Note: the PDK is modified. The flow below ran on IHP SG13G2 with a modified .lib file, in which the cells' delays, pin capacitances and power were randomly rescaled. The results are therefore not those of the original IHP SG13G2. The other PDK files (.lef, .gds, wire RC) are unchanged.

$ cat src/rtl/mgpu_render_pkg.sv
// Shared render-pipeline types: coordinate width, coordinate type and the
// walker's state encoding.
package mgpu_render_pkg;

  localparam int COORD_W = 21;

  typedef logic signed [COORD_W-1:0] coord_t;

  typedef enum logic [1:0] {
    IDLE  = 2'd0,
    SETUP = 2'd1,
    RUN   = 2'd2
  } state_e;

endpackage

$ cat src/rtl/line_setup.sv
// Combinational Bresenham setup: deltas, step directions, initial error and
// step count from the latched segment endpoints.
module line_setup #(
  parameter int COORD_W = 21
) (
  input  logic signed [COORD_W-1:0] ax_i,
  input  logic signed [COORD_W-1:0] ay_i,
  input  logic signed [COORD_W-1:0] bx_i,
  input  logic signed [COORD_W-1:0] by_i,
  output logic        [COORD_W:0]   dx_o,
  output logic        [COORD_W:0]   dy_o,
  output logic                      sx_neg_o,
  output logic                      sy_neg_o,
  output logic signed [COORD_W+1:0] err0_o,
  output logic        [COORD_W:0]   cnt0_o
);

  logic signed [COORD_W:0] diff_x;
  logic signed [COORD_W:0] diff_y;

  // One extra bit holds the full difference of any two coordinates.
  assign diff_x = $signed({bx_i[COORD_W-1], bx_i}) - $signed({ax_i[COORD_W-1], ax_i});
  assign diff_y = $signed({by_i[COORD_W-1], by_i}) - $signed({ay_i[COORD_W-1], ay_i});

  assign sx_neg_o = diff_x[COORD_W];
  assign sy_neg_o = diff_y[COORD_W];
  assign dx_o     = diff_x[COORD_W] ? $unsigned(-diff_x) : $unsigned(diff_x);
  assign dy_o     = diff_y[COORD_W] ? $unsigned(-diff_y) : $unsigned(diff_y);
  assign err0_o   = $signed({1'b0, dx_o}) - $signed({1'b0, dy_o});
  assign cnt0_o   = (dx_o >= dy_o) ? dx_o : dy_o;

endmodule

$ cat src/rtl/line_raster.sv
// Integer Bresenham line walker emitting one pixel per cycle on a
// valid/ready stream. Screen clipping is compiled in with LINE_RASTER_CLIP_EN.
module line_raster #(
  parameter int COORD_W = mgpu_render_pkg::COORD_W,
  parameter int H_RES   = 640,
  parameter int V_RES   = 480
) (
  input  logic                      CLK,
  input  logic                      rst,
  input  logic                      cmd_valid,
  output logic                      cmd_ready,
  input  logic signed [COORD_W-1:0] vtxA_X,
  input  logic signed [COORD_W-1:0] vtxA_Y,
  input  logic signed [COORD_W-1:0] vtxB_X,
  input  logic signed [COORD_W-1:0] vtxB_Y,
  output logic                      pix_valid,
  input  logic                      pix_ready,
  output logic signed [COORD_W-1:0] pix_X,
  output logic signed [COORD_W-1:0] pix_Y,
  output logic                      pix_last,
  output logic                      line_done,
  output logic                      busy
);
  import mgpu_render_pkg::*;

`ifdef LINE_RASTER_CLIP_EN
  localparam bit CLIP_EN = 1'b1;
`else
  localparam bit CLIP_EN = 1'b0;
`endif
  localparam logic signed [COORD_W-1:0] ONE_C = COORD_W'(1);
  localparam logic signed [COORD_W-1:0] X_MAX = COORD_W'(H_RES - 1);
  localparam logic signed [COORD_W-1:0] Y_MAX = COORD_W'(V_RES - 1);

  state_e state_q, state_d;

  logic signed [COORD_W-1:0] ax_q, ay_q, bx_q, by_q;
  logic signed [COORD_W-1:0] cur_x_q, cur_y_q;
  logic        [COORD_W:0]   dx_q, dy_q, cnt_q;
  logic                      sx_neg_q, sy_neg_q;
  logic signed [COORD_W+1:0] err_q;
  logic                      line_done_q;

  logic        [COORD_W:0]   dx_s, dy_s, cnt0_s;
  logic                      sx_neg_s, sy_neg_s;
  logic signed [COORD_W+1:0] err0_s;

  logic signed [COORD_W+2:0] e2;
  logic                      step_x, step_y, cnt_zero, in_range, vis, adv;
  logic signed [COORD_W+1:0] err_d;

  line_setup #(.COORD_W(COORD_W)) u_setup (
    .ax_i    (ax_q),
    .ay_i    (ay_q),
    .bx_i    (bx_q),
    .by_i    (by_q),
    .dx_o    (dx_s),
    .dy_o    (dy_s),
    .sx_neg_o(sx_neg_s),
    .sy_neg_o(sy_neg_s),
    .err0_o  (err0_s),
    .cnt0_o  (cnt0_s)
  );

  assign cnt_zero = (cnt_q == '0);
  assign in_range = !cur_x_q[COORD_W-1] && (cur_x_q <= X_MAX) &&
                    !cur_y_q[COORD_W-1] && (cur_y_q <= Y_MAX);
  assign vis      = !CLIP_EN || in_range;

  // Both axis decisions use the same pre-step doubled error.
  assign e2     = $signed({err_q, 1'b0});
  assign step_x = e2 > -$signed({2'b00, dy_q});
  assign step_y = e2 < $signed({2'b00, dx_q});
  assign err_d  = err_q - (step_x ? $signed({1'b0, dy_q}) : '0)
                        + (step_y ? $signed({1'b0, dx_q}) : '0);

  always_ff @(posedge CLK or posedge rst) begin
    if (rst) state_q <= IDLE;
    else     state_q <= state_d;
  end

  always_comb begin
    state_d = state_q;
    case (state_q)
      IDLE:    if (cmd_valid) state_d = SETUP;
      SETUP:   state_d = RUN;
      RUN:     if (adv && cnt_zero) state_d = IDLE;
      default: state_d = IDLE;
    endcase
  end

  // Invisible steps are skipped without waiting on downstream.
  always_comb begin
    cmd_ready = 1'b0;
    busy      = 1'b0;
    pix_valid = 1'b0;
    pix_last  = 1'b0;
    adv       = 1'b0;
    case (state_q)
      IDLE:  cmd_ready = 1'b1;
      SETUP: busy = 1'b1;
      RUN: begin
        busy      = 1'b1;
        pix_valid = vis;
        pix_last  = vis && cnt_zero;
        adv       = pix_ready || !vis;
      end
      default: ;
    endcase
  end

  always_ff @(posedge CLK or posedge rst) begin
    if (rst) begin
      ax_q        <= '0;
      ay_q        <= '0;
      bx_q        <= '0;
      by_q        <= '0;
      cur_x_q     <= '0;
      cur_y_q     <= '0;
      dx_q        <= '0;
      dy_q        <= '0;
      cnt_q       <= '0;
      sx_neg_q    <= 1'b0;
      sy_neg_q    <= 1'b0;
      err_q       <= '0;
      line_done_q <= 1'b0;
    end else begin
      line_done_q <= adv && cnt_zero;
      if (state_q == IDLE && cmd_valid) begin
        ax_q <= vtxA_X;
        ay_q <= vtxA_Y;
        bx_q <= vtxB_X;
        by_q <= vtxB_Y;
      end
      if (state_q == SETUP) begin
        dx_q     <= dx_s;
        dy_q     <= dy_s;
        sx_neg_q <= sx_neg_s;
        sy_neg_q <= sy_neg_s;
        err_q    <= err0_s;
        cnt_q    <= cnt0_s;
        cur_x_q  <= ax_q;
        cur_y_q  <= ay_q;
      end
      if (adv && !cnt_zero) begin
        err_q <= err_d;
        cnt_q <= cnt_q - 1'b1;
        if (step_x) cur_x_q <= sx_neg_q ? cur_x_q - ONE_C : cur_x_q + ONE_C;
        if (step_y) cur_y_q <= sy_neg_q ? cur_y_q - ONE_C : cur_y_q + ONE_C;
      end
    end
  end

  assign pix_X     = cur_x_q;
  assign pix_Y     = cur_y_q;
  assign line_done = line_done_q;

endmodule

$ cat config.mk
export PLATFORM = ihp-sg13g2
export DESIGN_NAME = line_raster
export DESIGN_NICKNAME = d
export VERILOG_FILES = /design/src/rtl/mgpu_render_pkg.sv /design/src/rtl/line_setup.sv /design/src/rtl/line_raster.sv
export SDC_FILE = /design/constraint.sdc
export NUM_CORES = 1
export LEC_CHECK = 0
export BUFFER_PORTS_ARGS = -buffer_cell sg13g2_buf_4
export CAP_MARGIN = 40
export CORE_UTILIZATION = 40
export DETAILED_ROUTE_END_ITERATION = 10
export HOLD_SLACK_MARGIN = 0.06
export LIB_FILES = /design/modified/sg13g2_stdcell_typ_1p20V_25C.lib
export PLACE_DENSITY = 0.67
export SLEW_MARGIN = 10
export SYNTH_ARGS = -nofsm -noshare
export SYNTH_HDL_FRONTEND = slang
export SYNTH_SLANG_ARGS = --single-unit
$ cat constraint.sdc
create_clock -name CLK -period 5.4 [get_ports CLK]
set_input_delay 0.81 -clock CLK [delete_from_list [all_inputs] [get_ports CLK]]
set_output_delay 0.81 -clock CLK [all_outputs]
set_load 0.02 [all_outputs]
$ cat ihp-sg13g2_excerpts/config.mk
# Some lines of ihp-sg13g2/config.mk
# A value set with ?= is a default, which the design's own settings replace.
export DONT_USE_CELLS += \
sg13g2_lgcp_1 \
sg13g2_sighold \
sg13g2_slgcp_1 \
sg13g2_dfrbp_2
export IO_PLACER_V ?= Metal2
export IO_PLACER_H ?= Metal3
export MIN_ROUTING_LAYER    ?= Metal2
export MAX_ROUTING_LAYER    ?= Metal5
$ cat ihp-sg13g2_excerpts/tech.lef
# Some lines of ihp-sg13g2/lef/sg13g2_tech.lef
LAYER Metal2
  TYPE ROUTING ;
  DIRECTION VERTICAL ;
  PITCH 0.48 ;
  WIDTH 0.20 ;
END Metal2
LAYER Metal3
  TYPE ROUTING ;
  DIRECTION HORIZONTAL ;
  PITCH 0.42 ;
  WIDTH 0.20 ;
END Metal3
LAYER Metal4
  TYPE ROUTING ;
  DIRECTION VERTICAL ;
  PITCH 0.48 ;
  WIDTH 0.20 ;
END Metal4
LAYER Metal5
  TYPE ROUTING ;
  DIRECTION HORIZONTAL ;
  PITCH 0.42 ;
  WIDTH 0.20 ;
END Metal5
# Some lines of ihp-sg13g2/lef/sg13g2_stdcell.lef
SITE CoreSite
  CLASS CORE ;
  SIZE 0.48 BY 3.78 ;
END CoreSite
$ cat ihp-sg13g2_excerpts/setRC.tcl
# Some lines of ihp-sg13g2/setRC.tcl
# Resistance in kohm and capacitance in pF, per um of wire. Final timing uses extracted values instead.
set_layer_rc -layer Metal2 -resistance 2.53519E-03 -capacitance 1.69121E-04
set_layer_rc -layer Metal3 -resistance 1.54329E-03 -capacitance 1.82832E-04
set_layer_rc -layer Metal4 -resistance 6.31424E-04 -capacitance 1.66454E-04
set_layer_rc -layer Metal5 -resistance 6.84051E-04 -capacitance 8.57431E-05
set_wire_rc -signal -resistance 2.07259E-03 -capacitance 1.73072E-04
set_wire_rc -clock -resistance 2.48603E-03 -capacitance 1.44812E-04
$ cat ihp-sg13g2_excerpts/modified/cells.lib
/* modified .lib: these are not the original PDK's values */
/* Excerpt of the modified library that the flow read. It holds, for a selection of cell families,
   the type with the most total area after synthesis of run 1. It also covers part of the worst
   setup path after synthesis of run 1. Some of that path's arcs have their delay table, with only
   the index points near the path's slews and loads. Where several tables fit an arc's edges, the
   slowest sets its delay; tables that set no delay on this path are left out. The other tables are
   samples, cut to their first index points. Other cells, attributes and tables are omitted. */
/* /design/modified/sg13g2_stdcell_typ_1p20V_25C.lib (modified) */
library (sg13g2_stdcell_typ_1p20V_25C) {
  delay_model : table_lookup;
  capacitive_load_unit (1,pf);
  leakage_power_unit : "1pW";
  time_unit : "1ns";
  voltage_unit : "1V";
  input_threshold_pct_fall : 50;
  input_threshold_pct_rise : 50;
  nom_voltage : 1.2;
  output_threshold_pct_fall : 50;
  output_threshold_pct_rise : 50;
  slew_lower_threshold_pct_fall : 20;
  slew_lower_threshold_pct_rise : 20;
  slew_upper_threshold_pct_fall : 80;
  slew_upper_threshold_pct_rise : 80;
  power_lut_template (POWER_7x7ds1) {
    variable_1 : input_transition_time;
    variable_2 : total_output_net_capacitance;
  }
  lu_table_template (TIMING_DELAY_7x7ds1) {
    variable_1 : input_net_transition;
    variable_2 : total_output_net_capacitance;
  }
  power_lut_template (passive_POWER_7x1ds1) {
    variable_1 : input_transition_time;
  }
  cell (sg13g2_a21oi_1) {
    area : 9.072;
    cell_leakage_power : 76.6996;
    pin (Y) {
      direction : "output";
      function : "!((A1*A2)+B1)";
    }
    pin (A1) {
      direction : "input";
      capacitance : 0.00277281;
      rise_capacitance : 0.00274705;
      fall_capacitance : 0.00279857;
    }
    pin (A2) {
      direction : "input";
      capacitance : 0.00280553;
      rise_capacitance : 0.00284815;
      fall_capacitance : 0.00276291;
    }
    pin (B1) {
      direction : "input";
      capacitance : 0.00264803;
      rise_capacitance : 0.0027129;
      fall_capacitance : 0.00258317;
    }
  }
  cell (sg13g2_a221oi_1) {
    area : 14.5152;
    pin (Y) {
      direction : "output";
      function : "!((A1*A2)+(B1*B2)+C1)";
      timing () {
        related_pin : "B2";
        timing_sense : negative_unate;
        timing_type : combinational;
        when : "(A1 * !A2 * B1 * !C1)";
        cell_rise (TIMING_DELAY_7x7ds1) {
          index_1 ("0.0186, 0.0966");
          index_2 ("0.001, 0.0234");
          values ( \
            "0.104116, 0.297693", \
            "0.132179, 0.327462" \
          );
        }
      }
    }
    pin (A1) {
      direction : "input";
      capacitance : 0.00272923;
      rise_capacitance : 0.00270595;
      fall_capacitance : 0.0027525;
    }
    pin (A2) {
      direction : "input";
      capacitance : 0.00276227;
      rise_capacitance : 0.0028067;
      fall_capacitance : 0.00271785;
    }
    pin (B1) {
      direction : "input";
      capacitance : 0.00269057;
      rise_capacitance : 0.00268291;
      fall_capacitance : 0.00269822;
    }
    pin (B2) {
      direction : "input";
      capacitance : 0.00277894;
      rise_capacitance : 0.00283843;
      fall_capacitance : 0.00271946;
    }
    pin (C1) {
      direction : "input";
      capacitance : 0.00262743;
      rise_capacitance : 0.0026987;
      fall_capacitance : 0.00255616;
    }
  }
  cell (sg13g2_and2_1) {
    area : 9.072;
    cell_leakage_power : 101.831;
    pin (X) {
      direction : "output";
      function : "(A*B)";
    }
    pin (A) {
      direction : "input";
      capacitance : 0.00205947;
      rise_capacitance : 0.00206094;
      fall_capacitance : 0.002058;
    }
    pin (B) {
      direction : "input";
      capacitance : 0.00205426;
      rise_capacitance : 0.0020975;
      fall_capacitance : 0.00201102;
    }
  }
  cell (sg13g2_and4_1) {
    area : 14.5152;
    pin (X) {
      direction : "output";
      function : "(A*B*C*D)";
      timing () {
        related_pin : "D";
        timing_sense : positive_unate;
        timing_type : combinational;
        cell_fall (TIMING_DELAY_7x7ds1) {
          index_1 ("0.0186, 0.0966");
          index_2 ("0.001, 0.0234");
          values ( \
            "0.0596552, 0.106863", \
            "0.0911881, 0.138785" \
          );
        }
      }
    }
    pin (A) {
      direction : "input";
      capacitance : 0.00191951;
      rise_capacitance : 0.00190868;
      fall_capacitance : 0.00193034;
    }
    pin (B) {
      direction : "input";
      capacitance : 0.00202159;
      rise_capacitance : 0.00204951;
      fall_capacitance : 0.00199366;
    }
    pin (C) {
      direction : "input";
      capacitance : 0.00201786;
      rise_capacitance : 0.00205333;
      fall_capacitance : 0.0019824;
    }
    pin (D) {
      direction : "input";
      capacitance : 0.00202431;
      rise_capacitance : 0.00206742;
      fall_capacitance : 0.0019812;
    }
  }
  cell (sg13g2_buf_1) {
    area : 7.2576;
    cell_leakage_power : 103.698;
    pin (X) {
      direction : "output";
      function : "A";
    }
    pin (A) {
      direction : "input";
      capacitance : 0.00194652;
      rise_capacitance : 0.00197175;
      fall_capacitance : 0.00192128;
    }
  }
  cell (sg13g2_buf_16) {
    area : 45.36;
    pin (X) {
      direction : "output";
      function : "A";
      timing () {
        related_pin : "A";
        timing_sense : positive_unate;
        timing_type : combinational;
        cell_rise (TIMING_DELAY_7x7ds1) {
          index_1 ("0.0186, 0.0966");
          index_2 ("0.001, 0.3744");
          values ( \
            "0.0666038, 0.154631", \
            "0.111396, 0.200843" \
          );
        }
      }
    }
    pin (A) {
      direction : "input";
      capacitance : 0.0146629;
      rise_capacitance : 0.0149088;
      fall_capacitance : 0.014417;
    }
  }
  cell (sg13g2_dfrbpq_1) {
    area : 48.9888;
    cell_leakage_power : 270.573;
    pin (Q) {
      direction : "output";
      function : "IQ";
      timing () {
        related_pin : "CLK";
        timing_sense : non_unate;
        timing_type : rising_edge;
        cell_rise (TIMING_DELAY_7x7ds1) {
          index_1 ("0.0186, 0.0966");
          index_2 ("0.001, 0.0234");
          values ( \
            "0.139118, 0.197185", \
            "0.172556, 0.231135" \
          );
        }
      }
    }
    pin (CLK) {
      direction : "input";
      capacitance : 0.00221574;
      rise_capacitance : 0.00237548;
      fall_capacitance : 0.00202938;
      internal_power () {
        rise_power (passive_POWER_7x1ds1) {
          index_1 ("0.0186, 0.0966");
          values ( \
            "0.0182272, 0.0175898" \
          );
        }
      }
    }
    pin (D) {
      direction : "input";
      capacitance : 0.0011357;
      rise_capacitance : 0.00112762;
      fall_capacitance : 0.00114378;
    }
    pin (RESET_B) {
      direction : "input";
      capacitance : 0.00406933;
      rise_capacitance : 0.00407727;
      fall_capacitance : 0.0040627;
    }
    ff (IQ,IQN) {
      clear : "RESET_B'";
      clocked_on : "CLK";
      next_state : "D";
    }
  }
  cell (sg13g2_inv_1) {
    area : 5.4432;
    cell_leakage_power : 66.7834;
    pin (Y) {
      direction : "output";
      function : "!(A)";
      timing () {
        related_pin : "A";
        timing_sense : negative_unate;
        timing_type : combinational;
        cell_rise (TIMING_DELAY_7x7ds1) {
          index_1 ("0.0186, 0.0966");
          index_2 ("0.001, 0.0234");
          values ( \
            "0.0236494, 0.0976314", \
            "0.0458084, 0.146486" \
          );
        }
      }
    }
    pin (A) {
      direction : "input";
      capacitance : 0.0030395;
      rise_capacitance : 0.00309435;
      fall_capacitance : 0.00298465;
    }
  }
  cell (sg13g2_mux2_1) {
    area : 18.144;
    cell_leakage_power : 140.413;
    pin (X) {
      direction : "output";
      function : "(!S*A0)+(S*A1)";
      timing () {
        related_pin : "S";
        timing_sense : negative_unate;
        timing_type : combinational;
        when : "(A0 * !A1)";
        cell_fall (TIMING_DELAY_7x7ds1) {
          index_1 ("0.0186, 0.0966");
          index_2 ("0.001, 0.0234");
          values ( \
            "0.099797, 0.147372", \
            "0.123834, 0.171358" \
          );
        }
      }
      internal_power () {
        related_pin : "S";
        rise_power (POWER_7x7ds1) {
          index_1 ("0.0186, 0.0966, 0.174");
          index_2 ("0.001, 0.0234");
          values ( \
            "0.0137059, 0.0142806", \
            "0.013568, 0.0141136", \
            "0.0135209, 0.0139595" \
          );
        }
      }
    }
    pin (A0) {
      direction : "input";
      capacitance : 0.00258591;
      rise_capacitance : 0.0026254;
      fall_capacitance : 0.00254641;
    }
    pin (A1) {
      direction : "input";
      capacitance : 0.00268269;
      rise_capacitance : 0.00272202;
      fall_capacitance : 0.00264336;
    }
    pin (S) {
      direction : "input";
      capacitance : 0.00469679;
      rise_capacitance : 0.00473983;
      fall_capacitance : 0.00465375;
    }
  }
  cell (sg13g2_nand2_1) {
    area : 7.2576;
    cell_leakage_power : 60.1217;
    pin (Y) {
      direction : "output";
      function : "!(A*B)";
    }
    pin (A) {
      direction : "input";
      capacitance : 0.00213559;
      rise_capacitance : 0.00216645;
      fall_capacitance : 0.00210472;
    }
    pin (B) {
      direction : "input";
      capacitance : 0.00220381;
      rise_capacitance : 0.00229106;
      fall_capacitance : 0.00211655;
    }
  }
  cell (sg13g2_nand2_2) {
    area : 10.8864;
    pin (Y) {
      direction : "output";
      function : "!(A*B)";
      timing () {
        related_pin : "A";
        timing_sense : negative_unate;
        timing_type : combinational;
        cell_rise (TIMING_DELAY_7x7ds1) {
          index_1 ("0.0186, 0.0966, 0.174");
          index_2 ("0.001, 0.0468");
          values ( \
            "0.017787, 0.075423", \
            "0.0339056, 0.112536", \
            "0.0416937, 0.141778" \
          );
        }
      }
    }
    pin (A) {
      direction : "input";
      capacitance : 0.0041378;
      rise_capacitance : 0.00420632;
      fall_capacitance : 0.00406928;
    }
    pin (B) {
      direction : "input";
      capacitance : 0.00422772;
      rise_capacitance : 0.00440471;
      fall_capacitance : 0.00405072;
    }
  }
  cell (sg13g2_nor2_1) {
    area : 7.2576;
    cell_leakage_power : 70.485;
    pin (Y) {
      direction : "output";
      function : "!(A+B)";
    }
    pin (A) {
      direction : "input";
      capacitance : 0.00276702;
      rise_capacitance : 0.00274108;
      fall_capacitance : 0.00279295;
    }
    pin (B) {
      direction : "input";
      capacitance : 0.00265634;
      rise_capacitance : 0.00272342;
      fall_capacitance : 0.00258926;
    }
  }
  cell (sg13g2_nor3_2) {
    area : 16.3296;
    pin (Y) {
      direction : "output";
      function : "!(A+B+C)";
      timing () {
        related_pin : "C";
        timing_sense : negative_unate;
        timing_type : combinational;
        cell_rise (TIMING_DELAY_7x7ds1) {
          index_1 ("0.0186, 0.0966, 0.174");
          index_2 ("0.001, 0.0468, 0.078");
          values ( \
            "0.0324085, 0.177468, 0.273531", \
            "0.0486692, 0.197987, 0.294552", \
            "0.0586538, 0.219414, 0.315939" \
          );
        }
      }
    }
    pin (A) {
      direction : "input";
      capacitance : 0.00524132;
      rise_capacitance : 0.00518146;
      fall_capacitance : 0.00530118;
    }
    pin (B) {
      direction : "input";
      capacitance : 0.00523414;
      rise_capacitance : 0.00523264;
      fall_capacitance : 0.00523563;
    }
    pin (C) {
      direction : "input";
      capacitance : 0.00507038;
      rise_capacitance : 0.00522627;
      fall_capacitance : 0.00491449;
    }
  }
  cell (sg13g2_o21ai_1) {
    area : 9.072;
    cell_leakage_power : 129.173;
    pin (Y) {
      direction : "output";
      function : "!((A1+A2)*B1)";
      timing () {
        related_pin : "A2";
        timing_sense : negative_unate;
        timing_type : combinational;
        cell_fall (TIMING_DELAY_7x7ds1) {
          index_1 ("0.0186, 0.0966");
          index_2 ("0.001, 0.0234, 0.039");
          values ( \
            "0.0452208, 0.153724, 0.227539", \
            "0.0719504, 0.194052, 0.268821" \
          );
        }
      }
      internal_power () {
        related_pin : "B1";
        rise_power (POWER_7x7ds1) {
          index_1 ("0.0186, 0.0966");
          index_2 ("0.001, 0.0234");
          values ( \
            "0.00226124, 0.00294696", \
            "0.00205646, 0.00263182" \
          );
        }
      }
    }
    pin (A1) {
      direction : "input";
      capacitance : 0.00350641;
      rise_capacitance : 0.00360275;
      fall_capacitance : 0.00341008;
    }
    pin (A2) {
      direction : "input";
      capacitance : 0.00347422;
      rise_capacitance : 0.00366864;
      fall_capacitance : 0.00327981;
    }
    pin (B1) {
      direction : "input";
      capacitance : 0.00333802;
      rise_capacitance : 0.0034316;
      fall_capacitance : 0.00324443;
    }
  }
  cell (sg13g2_or2_1) {
    area : 9.072;
    cell_leakage_power : 75.8307;
    pin (X) {
      direction : "output";
      function : "(A+B)";
    }
    pin (A) {
      direction : "input";
      capacitance : 0.00219719;
      rise_capacitance : 0.00218878;
      fall_capacitance : 0.00220559;
    }
    pin (B) {
      direction : "input";
      capacitance : 0.00204444;
      rise_capacitance : 0.00209057;
      fall_capacitance : 0.00199829;
    }
  }
  cell (sg13g2_or4_1) {
    area : 14.5152;
    pin (X) {
      direction : "output";
      function : "(A+B+C+D)";
      timing () {
        related_pin : "D";
        timing_sense : positive_unate;
        timing_type : combinational;
        cell_rise (TIMING_DELAY_7x7ds1) {
          index_1 ("0.0186, 0.0966, 0.174");
          index_2 ("0.001, 0.0234, 0.039");
          values ( \
            "0.0367848, 0.0792883, 0.107114", \
            "0.0605091, 0.103606, 0.131537", \
            "0.0754752, 0.119477, 0.147344" \
          );
        }
      }
    }
    pin (A) {
      direction : "input";
      capacitance : 0.00230319;
      rise_capacitance : 0.00231491;
      fall_capacitance : 0.00229147;
    }
    pin (B) {
      direction : "input";
      capacitance : 0.00222246;
      rise_capacitance : 0.0022537;
      fall_capacitance : 0.00219123;
    }
    pin (C) {
      direction : "input";
      capacitance : 0.00219331;
      rise_capacitance : 0.00223868;
      fall_capacitance : 0.00214794;
    }
    pin (D) {
      direction : "input";
      capacitance : 0.00212024;
      rise_capacitance : 0.00221305;
      fall_capacitance : 0.00202743;
    }
  }
  cell (sg13g2_xnor2_1) {
    area : 14.5152;
    cell_leakage_power : 165.552;
    pin (Y) {
      direction : "output";
      function : "!(A^B)";
      timing () {
        related_pin : "A";
        timing_sense : non_unate;
        timing_type : combinational;
        cell_rise (TIMING_DELAY_7x7ds1) {
          index_1 ("0.0186, 0.0966, 0.174");
          index_2 ("0.001, 0.0234, 0.039");
          values ( \
            "0.0647314, 0.221834, 0.328853", \
            "0.097506, 0.260114, 0.367566", \
            "0.117866, 0.293177, 0.401557" \
          );
        }
      }
    }
    pin (A) {
      direction : "input";
      capacitance : 0.00522826;
      rise_capacitance : 0.00525913;
      fall_capacitance : 0.0051974;
    }
    pin (B) {
      direction : "input";
      capacitance : 0.00473213;
      rise_capacitance : 0.00475194;
      fall_capacitance : 0.00471232;
    }
  }
}
# results with the modified .lib
Use of the excerpt's cells after synthesis of run 1
- instances and area (library cell ; number ; area of all instances (µm²)):
    dfrbpq_1 ; 218 ; 10679.6
    o21ai_1 ; 268 ; 2431.3
    mux2_1 ; 133 ; 2413.2
    xnor2_1 ; 166 ; 2409.5
    buf_1 ; 307 ; 2228.1
    a21oi_1 ; 215 ; 1950.5
    nand2_1 ; 262 ; 1901.5
    nor2_1 ; 190 ; 1378.9
    a221oi_1 ; 75 ; 1088.6
    inv_1 ; 151 ; 821.9
    and2_1 ; 55 ; 499.0
    or2_1 ; 24 ; 217.7
    or4_1 ; 11 ; 159.7
    and4_1 ; 8 ; 116.1
    buf_16 ; 1 ; 45.4
    nor3_2 ; 2 ; 32.7
    nand2_2 ; 2 ; 21.8
    types not in the excerpt (19) ; 696 ; 7464.5
    all cells ; 2784 ; 35859.8

Cell delays on the worst setup path before layout of run 1
OpenSTA, ideal clock, no wires.
- path type: flip-flop to flip-flop
- clock arrival at the launching flip-flop: 0.0000 ns
- arc by arc (library cell ; timing arc ; edges ; slew at the input (ns) ; output load (pF) ; arc delay (ns)):
    dfrbpq_1 ; CLK -> Q ; rise -> rise ; 0.0000 ; 0.0075 ; 0.1479
    buf_8 ; A -> X ; rise -> rise ; 0.0374 ; 0.0160 ; 0.0844
    nor2b_2 ; B_N -> Y ; rise -> rise ; 0.0267 ; 0.0075 ; 0.0712
    buf_8 ; A -> X ; rise -> rise ; 0.0357 ; 0.0132 ; 0.0820
    a221oi_1 ; B1 -> Y ; rise -> fall ; 0.0250 ; 0.0071 ; 0.0722
    a221oi_1 ; B2 -> Y ; fall -> rise ; 0.0892 ; 0.0023 ; 0.1408
    buf_2 ; A -> X ; rise -> rise ; 0.0986 ; 0.0113 ; 0.1311
    or4_1 ; D -> X ; rise -> rise ; 0.0453 ; 0.0075 ; 0.0573
    buf_8 ; A -> X ; rise -> rise ; 0.0285 ; 0.0112 ; 0.0770
    a21oi_2 ; A1 -> Y ; rise -> fall ; 0.0235 ; 0.0072 ; 0.0497
    buf_8 ; A -> X ; fall -> fall ; 0.0469 ; 0.0177 ; 0.0981
    a221oi_1 ; B2 -> Y ; fall -> rise ; 0.0276 ; 0.0023 ; 0.1185
    [... 12 more ...] ; n/a ; n/a ; n/a ; n/a ; n/a
    and4_1 ; D -> X ; fall -> fall ; 0.0654 ; 0.0022 ; 0.0812
    buf_2 ; A -> X ; fall -> fall ; 0.0180 ; 0.0114 ; 0.0889
    o21ai_1 ; A2 -> Y ; fall -> rise ; 0.0366 ; 0.0023 ; 0.0856
    nand3_1 ; C -> Y ; rise -> fall ; 0.0717 ; 0.0022 ; 0.0715
    buf_2 ; A -> X ; fall -> fall ; 0.0436 ; 0.0083 ; 0.0983
    nand2_2 ; A -> Y ; fall -> rise ; 0.0323 ; 0.0063 ; 0.0278
    o21ai_1 ; A2 -> Y ; rise -> fall ; 0.0277 ; 0.0049 ; 0.0676
    nor3_2 ; C -> Y ; fall -> rise ; 0.0603 ; 0.0075 ; 0.0620
    buf_8 ; A -> X ; rise -> rise ; 0.0622 ; 0.0414 ; 0.1106
    buf_16 ; A -> X ; rise -> rise ; 0.0424 ; 0.0474 ; 0.0913
    mux2_1 ; S -> X ; rise -> fall ; 0.0318 ; 0.0033 ; 0.1087
    o21ai_1 ; A2 -> Y ; fall -> rise ; 0.0284 ; 0.0011 ; 0.0726
- arrival time: 3.3821 ns
- data required time: 5.2838 ns
- setup slack: 1.9017 ns

# results with the modified .lib
==> results of run 1 <==
[cell usage after synthesis, types with 32 or more instances]
master and count:
buf_1 307, o21ai_1 268, nand2_1 262, dfrbpq_1 218, a21oi_1 215, nor2_1 190, xnor2_1 166, inv_1 151
mux2_1 133, nand3_1 110, nand2b_1 105, a221oi_1 75, nor2b_1 72, nor3_1 68, a21o_1 56, and2_1 55
buf_2 48, xor2_1 48, a22oi_1 47, nand4_1 32
[final timing paths]
| check | endpoint | slack (ps) |
|---|---|---|
| min reg2reg | cnt_q[21]$_DFFE_PP0P_ | 250 |
| max | cnt_q[2]$_DFFE_PP0P_ | 950 |
| max in group asynchronous | line_done$_DFF_PP0_ | 3390 |
| min in group asynchronous | bx_q[0]$_DFFE_PP0P_ | 900 |
| max reg2reg | cnt_q[2]$_DFFE_PP0P_ | 950 |
| min | cnt_q[21]$_DFFE_PP0P_ | 250 |
[stage by stage]
step / setup WS, ps / hold WS, ps / util, %
2_1_floorplan: 1070 / 219 / -
3_3_place_gp: 1190 / 229 / 40.6
3_5_place_dp: 978 / 237 / 40.6
4_1_cts: 972 / 246 / 42.4
5_1_grt: 441 / 257 / 42.4
6_report: 954 / 246 / 42.4
[cells by family (layout without fill, tap and decap cells)]
logic type | Yosys count | count (layout) | synth area share (%)
AND/OR/NAND/NOR | 1012 | 1012 | 24.5
AO/OA/AOI/OAI | 665 | 665 | 18.8
buffers and inverters | 542 | 503 | 11.5
flip-flops | 218 | 218 | 29.8
XOR/XNOR | 214 | 214 | 8.66
multiplexers | 133 | 133 | 6.73
[per-layer routing]
| metal | track usage (%) | part of all wire, % | up-vias |
|---|---|---|---|
| Metal5 | 0 | 0.023 | - |
| Metal4 | 0.390 | 4.8 | 4 |
| Metal3 | 14.4 | 46 | 588 |
| Metal2 | 20.9 | 50 | 8466 |
| Metal1 | - | - | 9409 |
[critical path, cell delays in order (launching register included)]
cell	delay (ps)
dfrbpq_1	210
nor2b_2	130
a221oi_1	110
a221oi_1	260
or4_1	110
a21oi_2	100
a221oi_1	260
a21oi_2	140
o21ai_1	160
nand2_2	150
buf_1	240
mux2_1	130
xor2_1	270
nor2b_1	120
o21ai_1	140
a221oi_1	220
o21ai_1	150
nand3_1	80
a221oi_1	140
nor4_2	150
nor4_1	60
nor3_2	150
buf_1	250
buf_1	300
mux2_1	160
a221oi_1	140
[layout make-up]
type / count / area [um^2]
Clock buffer: 34 / 1540
Timing Repair Buffer: 317 / 3270
Fill cell: 5419 / 50800
Inverter: 152 / 829
Multi-Input combinational cell: 2024 / 21100
Sequential cell: 218 / 10700
[placed cells by master, fill, tap and decap left out, types with 48 or more instances in the layout]
cell and count:
o21ai_1 268, nand2_1 262, dfrbpq_1 218, a21oi_1 215, nor2_1 190, buf_1 183, xnor2_1 166, inv_1 151
buf_4 134, mux2_1 133, nand3_1 110, nand2b_1 105, a221oi_1 75, nor2b_1 72, nor3_1 68, a21o_1 56
and2_1 55, xor2_1 48
==> impl_metrics.json, run 1 <==
{
  "hpwl_um": 62800,
  "grt_usage_pct": 8.77,
  "top_register": "err_q",
  "arrival_ps": 4620,
  "reg2reg_depth": 25,
  "grt_max_degree": 9,
  "rsz0062_at_grt": "no",
  "postLayoutCellArea_um2": 37400,
  "yosysTopAreaCell": "dfrbpq_1",
  "final_nets": 2834,
  "grt_pass1_vias": 18248,
  "rows": 78,
  "initial_core_util_pct": 40.7,
  "vias": 18467,
  "insertion_delay_ps": 300,
  "r2r-start": "ax_q[0]$_DFFE_PP0P_",
  "io_buffer_count": 134,
  "hold_path.class": "flip-flop to flip-flop",
  "biggestRegsByFlops": "err_q x23, cnt_q x22",
  "drc": 0,
  "place_area_um2": 35800,
  "wl_metal3_um": 35000,
  "grt_overflow": 0,
  "syn_nets": 2872,
  "drt-initial-drc-count": 1189,
  "cts_hold_buf": 0,
  "cap_violations": 0,
  "min_period_ps": 4450,
  "fin_setup_tns_ps": 0,
  "yosysWarnings": 1,
  "ys_seq_elements": 218,
  "dieArea_um2": 112000,
  "worst_pin_slew_ps": 676,
  "status": "complete, no violations",
  "timing_worst_setup_path_type": "flip-flop to flip-flop",
  "syn-mean-instance-area_um2": 12.9,
  "hold_violations": 0,
  "die_x_um": 334,
  "cts_resized": 0,
  "clkSlewWorstSetupHoldPaths_ps": 30,
  "drv_slew": 0,
  "fin_crit_sh_pct": 82.3,
  "syn2layout_area_growth_pct": 4.22,
  "cts_setup_buffers": 0,
  "setup_violations": 0,
  "dp.cells": 2711,
  "io_pins": 135,
  "synth_top_area_share_pct": 29.8,
  "clockRootBuffer": "buf_16",
  "die_h_um": 334,
  "whs_path_depth": 1,
  "htreeDepth": 2,
  "maxSlewHeadroom_pct": 73.0,
  "wl_per_cell_um": 28.0,
  "path_max_fanout": 8,
  "final_cells": 2745,
  "clock.fmax_mhz": 225,
  "critPathCaptureType": "flip-flop",
  "finalWirelength_um": 76800,
  "diodes": 0,
  "synth_area_leaders": "dfrbpq_1 30%, o21ai_1 6.8%, mux2_1 6.7%, xnor2_1 6.7%, buf_1 6.2%",
  "viasPerCell": 6.73,
  "syn_area_um2": 35900,
  "drive_gt1_share_pct": 6.56,
  "synth.yosys.seq_area_share_pct": 29.8,
  "grt_pass1_wl_um": 121000,
  "crit_start": "ax_q[0]$_DFFE_PP0P_",
  "critical_path_required_ps": 5570,
  "dr.pass1.iters": 7,
  "final_antenna_net_count": 0,
  "cp-start-kind": "flip-flop",
  "largest_reg_flops": 23,
  "fin_skew_ps": 11.9,
  "ys.flop_type": "dfrbpq_1",
  "globalplace.congestion": 0.530,
  "num_tap_cells": 0,
  "wl_metal4_um": 3670,
  "core_area_um2": 88200,
  "metal2_length_um": 38100,
  "netlist_instances": 2784,
  "cts_tree": "built",
  "drv_fanout": 0,
  "yosysUniqueCellTypes": 36,
  "cts_buffers": 33,
  "clock_path_buffers": 3,
  "antenna_found_initial": 0,
  "hp-start": "cnt_q[21]$_DFFE_PP0P_",
  "cts_sinks": 218
}
Power of run 1 is left out: the tool's default activity adds up to more than one toggle a clock period on the data nets, which glitch-free logic cannot reach.
==> run 2, diff against run 1 <==
--- a/config.mk
+++ b/config.mk
@@ -11,7 +11,7 @@
 export DETAILED_ROUTE_END_ITERATION = 10
 export HOLD_SLACK_MARGIN = 0.06
 export LIB_FILES = /design/modified/sg13g2_stdcell_typ_1p20V_25C.lib
-export PLACE_DENSITY = 0.67
+export PLACE_DENSITY = 0.7
 export SLEW_MARGIN = 10
 export SYNTH_ARGS = -nofsm -noshare
 export SYNTH_HDL_FRONTEND = slang
==> constraint.sdc (replaced) <==
create_clock -name CLK -period 3.7 [get_ports CLK]
set_input_delay 0.555 -clock CLK [delete_from_list [all_inputs] [get_ports CLK]]
set_output_delay 0.555 -clock CLK [all_outputs]
set_load 0.02 [all_outputs]
# results with the modified .lib
==> impl_metrics.json, run 2 (synthesis gave the netlist of run 1 again) <==
{
  "cap_violations": 0,
  "rsz0062_at_grt": "yes",
  "metal3_usage_pct": 14.9,
  "critPathCaptureType": "flip-flop",
  "io_pins": 135,
  "path_max_fanout": 6,
  "finalWirelength_um": 82100,
  "drt-initial-drc-count": 1447,
  "timing_worst_setup_path_type": "flip-flop to flip-flop",
  "crit_path_frequent_cell": "buf_1",
  "clockRootBuffer": "buf_16",
  "arrival_ps": 3790,
  "biggestRegsByFlops": "err_q x23, cnt_q x22",
  "hold_end": "cnt_q[21]$_DFFE_PP0P_",
  "top_register": "err_q",
  "dieArea_um2": 112000,
  "io_buffer_count": 134,
  "final_cells": 2967,
  "initial_core_util_pct": 40.7,
  "insertion_delay_ps": 300,
  "final_antenna_net_count": 0,
  "cts_sinks": 218,
  "cts_tree": "built",
  "vias": 19760,
  "rr_endpoint": "err_q[13]$_DFFE_PP0P_",
  "grt-busiest-layer": "Metal2",
  "setup_violations": 0,
  "hpwl_um": 66700,
  "dp.cells": 2847,
  "num_tap_cells": 0,
  "cp-start-kind": "flip-flop",
  "fin_skew_ps": 6.82,
  "worst_path_max_delay_cell": "a221oi_1",
  "syn2layout_area_growth_pct": 9.72,
  "htreeDepth": 2,
  "rows": 78,
  "clock.fmax_mhz": 277,
  "viasPerCell": 6.66,
  "grt_usage_pct": 9.19,
  "largest_reg_flops": 23,
  "antenna_found_initial": 0,
  "drc": 0,
  "drv_fanout": 0,
  "diodes": 0,
  "core_area_um2": 88200,
  "die_h_um": 334,
  "dr.pass1.iters": 5,
  "hp-start": "cnt_q[21]$_DFFE_PP0P_",
  "drv_slew": 0,
  "globalplace.congestion": 0.515,
  "cpPeakStageDelay_ps": 260,
  "drive_gt1_share_pct": 9.17,
  "maxSlewHeadroom_pct": 84.8,
  "most-common-layout-cells": "353 x buf_1, 268 x o21ai_1, 258 x nand2_1, 208 x dfrbpq_1, 206 x a21oi_1",
  "hold_violations": 0,
  "grt_pass1_wl_um": 126000,
  "reg2reg_depth": 29,
  "layout_commonest_cell": "buf_1",
  "die_x_um": 334,
  "r2r_slack_ps": 90,
  "critical_path_required_ps": 3880,
  "r2r-start": "dy_q[3]$_DFFE_PP0P_",
  "grt_pass1_vias": 18893,
  "hold_path.class": "flip-flop to flip-flop",
  "whs_path_depth": 1,
  "grt_max_degree": 9,
  "whs_ps": 245,
  "grt_use_metal2_pct": 21.9,
  "critPathTopFamily": "compound AO/OA/AOI/OAI gates",
  "clock_path_buffers": 3,
  "final_nets": 3056,
  "cts_buffers": 33,
  "grtUsagemetal4_pct": 0.688,
  "wl_per_cell_um": 27.7,
  "min_period_ps": 3610,
  "clkSlewWorstSetupHoldPaths_ps": 30,
  "crit_buf_inv": 8,
  "fin_crit_sh_pct": 97.6,
  "grt_overflow": 0,
  "worst_pin_slew_ps": 381,
  "status": "complete, no violations"
}
-- run 2: changes by cell type in the layout (fill, tap and decap cells not counted), sizes merged --
cell,previous run,this run
buf,351,573
-- run 2: worst max-delay path by stage --
stage,from,end,cells after the start
floorplan,ax_q[0]$_DFFE_PP0P_,cnt_q[7]$_DFFE_PP0P_,35
global placement,by_q[0]$_DFFE_PP0P_,cnt_q[2]$_DFFE_PP0P_,24
detailed placement,ay_q[0]$_DFFE_PP0P_,cnt_q[2]$_DFFE_PP0P_,23
CTS,ay_q[0]$_DFFE_PP0P_,cnt_q[2]$_DFFE_PP0P_,23
global route,dy_q[2]$_DFFE_PP0P_,err_q[13]$_DFFE_PP0P_,29
finish,dy_q[3]$_DFFE_PP0P_,err_q[13]$_DFFE_PP0P_,29
-- run 2: layer usage --
metal / wire length [um] / share of wire [%]
Metal5: 101 / 0.12
Metal4: 4950 / 6.0
Metal3: 36900 / 45
Metal2: 40100 / 49
-- run 2: per-stage QoR --
step	instance area (um^2)	TNS [ps]	util, %	setup WS [ps]
after detailed placement	36900	-323	41.8	-75.9
after CTS	38500	0	43.6	1.48
after floorplan	35900	0	-	202
after global routing	39300	-2360	44.6	-231
after global placement	36900	0	41.8	89.1
final	39300	0	44.6	90.6
-- run 2: cell type report --
class | count | area [um^2]
repair buffers | 539 | 5080
clock buffers | 34 | 1540
inverters | 152 | 831
fillers | 5321 | 48800
multi-input cells | 2024 | 21200
flip-flops and latches | 218 | 10700
-- run 2: timing repair --
| item | 4_1_cts | 5_1_grt |
|---|---|---|
| resized for setup | 0 | 65 |
| pin swaps | 3 | 79 |
| hold buffers | 0 | 0 |
| endpoints found under the setup margin | 16 | 36 |
| setup buffers | 9 | 78 |
-- run 2: worst reg2reg max path: cells and delay by family, from the launching register on --
kind,cells,stage delay [ps]
AOI/OAI and AO/OA,10,1120
DFF,1,160
buffers and inverters,8,930
xor gates and xnor gates,3,460
and+or+nand+nor,8,810
Power of run 2 is left out for the same reason.
==> run 3, diff against run 2 <==
--- a/config.mk
+++ b/config.mk
@@ -7,6 +7,7 @@
 export LEC_CHECK = 0
 export BUFFER_PORTS_ARGS = -buffer_cell sg13g2_buf_4
 export CAP_MARGIN = 40
+export CORE_ASPECT_RATIO = 0.5
 export CORE_UTILIZATION = 40
 export DETAILED_ROUTE_END_ITERATION = 10
 export HOLD_SLACK_MARGIN = 0.06
# results with the modified .lib
==> impl_metrics.json, run 3 (synthesis gave the netlist of run 1 again) <==
{
  "status": "complete, no violations",
  "arrival_ps": 3830,
  "num_tap_cells": 0,
  "syn2layout_area_growth_pct": 9.91,
  "hold_path.class": "flip-flop to flip-flop",
  "grt_pass1_wl_um": 128000,
  "multiInputGateArea_um2": 21200,
  "rows": 55,
  "hpwl_um": 68400,
  "worst_pin_slew_ps": 405,
  "min_period_ps": 3660,
  "final_cells": 2971,
  "die_h_um": 247,
  "cts_sinks": 218,
  "insertion_delay_ps": 300,
  "timing_worst_setup_path_type": "flip-flop to flip-flop",
  "htreeDepth": 2,
  "biggestRegsByFlops": "err_q x23, cnt_q x22",
  "grt_max_degree": 9,
  "dr.pass1.iters": 6,
  "drive_gt1_share_pct": 8.65,
  "fillers": 5378,
  "wl_per_cell_um": 28.2,
  "core_area_um2": 87900,
  "layout_commonest_cell": "buf_1",
  "final_nets": 3060,
  "grt_overflow": 0,
  "initial_core_util_pct": 40.8,
  "path_max_fanout": 8,
  "clock_path_buffers": 3,
  "grt_pass1_vias": 18696,
  "clkSlewWorstSetupHoldPaths_ps": 30,
  "dieArea_um2": 113000,
  "viasPerCell": 6.60,
  "reg2reg_depth": 26,
  "final-seq-area_um2": 10700,
  "diodes": 0,
  "dp.cells": 2863,
  "io_pins": 135,
  "antenna_found_initial": 0,
  "drc": 0,
  "drv_fanout": 0,
  "cp-start-kind": "flip-flop",
  "finalWirelength_um": 83900,
  "critical_path_required_ps": 3880,
  "clock.fmax_mhz": 273,
  "clockRootBuffer": "buf_16",
  "critPathCaptureType": "flip-flop",
  "cts_buffers": 33,
  "rsz0062_at_grt": "yes",
  "dp_slack_ps": -179,
  "top_register": "err_q",
  "whs_path_depth": 1,
  "cts_tree": "built",
  "fin_skew_ps": 8.94,
  "io_buffer_count": 134,
  "hold_violations": 0,
  "fin_crit_sh_pct": 98.8,
  "final_antenna_net_count": 0,
  "setup_violations": 0,
  "globalplace.congestion": 0.475,
  "worst_slack_ps": 43.5,
  "vias": 19603,
  "largest_reg_flops": 23,
  "grt_usage_pct": 9.22,
  "most-common-layout-cells": "365 x buf_1, 268 x o21ai_1, 261 x nand2_1, 211 x dfrbpq_1, 205 x a21oi_1",
  "maxSlewHeadroom_pct": 83.8,
  "drv_slew": 0,
  "cap_violations": 0,
  "drt-initial-drc-count": 1464,
  "die_x_um": 458
}
## run 3: worst paths after layout
path | start | endpoint | slack, ps
setup / recovery | dy_q[0]$_DFFE_PP0P_ | err_q[14]$_DFFE_PP0P_ | 40
max in group asynchronous | rst | dy_q[4]$_DFFE_PP0P_ | 2010
min in group asynchronous | rst | pix_Y[6]$_DFFE_PP0P_ | 780
hold / removal | cnt_q[21]$_DFFE_PP0P_ | cnt_q[21]$_DFFE_PP0P_ | 240
hold reg to reg | cnt_q[21]$_DFFE_PP0P_ | cnt_q[21]$_DFFE_PP0P_ | 240
setup reg to reg | dy_q[0]$_DFFE_PP0P_ | err_q[14]$_DFFE_PP0P_ | 40
## run 3: timing repair
action / CTS / global route
gates resized for setup: 2 / 65
hold buffers: 0 / 0
pin swaps: 7 / 81
hold endpoints to repair: 0 / 0
setup buffers: 8 / 67
setup endpoints to repair: 24 / 32
cloned: 0 / 0
## run 3: stage by stage
stage,cell area (um^2),utilization [%],hold WS [ps],setup TNS [ps]
after floorplan,35900,-,219,0
after global placement,37000,42.0,234,-1110
after detailed placement,37000,42.0,236,-1930
after CTS,38600,43.9,243,0
after global routing,39400,44.8,256,-2760
final,39400,44.8,242,0
## run 3: per-layer routing
| metal | vias up | track usage, % | routed length (um) |
|---|---|---|---|
| Metal5 | - | 0 | 17 |
| Metal2 | 9054 | 22.4 | 42300 |
| Metal3 | 692 | 15.0 | 37100 |
| Metal1 | 9853 | - | - |
| Metal4 | 4 | 0.191 | 4450 |
## run 3: worst max-delay path, stage by stage (launching register included)
cell,delay (ps)
dfrbpq_2,170
or4_1,170
nor3_2,150
buf_2,170
nand3_1,90
a21o_1,120
a21o_1,130
a21oi_1,90
o21ai_1,70
buf_2,130
a221oi_1,160
buf_2,170
xnor2_1,170
o21ai_1,110
a21oi_1,100
o21ai_1,70
buf_2,120
a221oi_1,210
nor4_2,60
a21o_1,150
o21ai_1,160
buf_1,130
nand4_1,140
buf_1,130
xor2_1,210
nor2_1,50
a221oi_1,70
## run 3: area by class of cell
class,instances,area share (%)
multi-input cells,2024,53.8
clock buffers,34,3.91
inverters,152,2.11
repair buffers,543,13.1
flip-flops and latches,218,27.1
Power of run 3 is left out for the same reason.
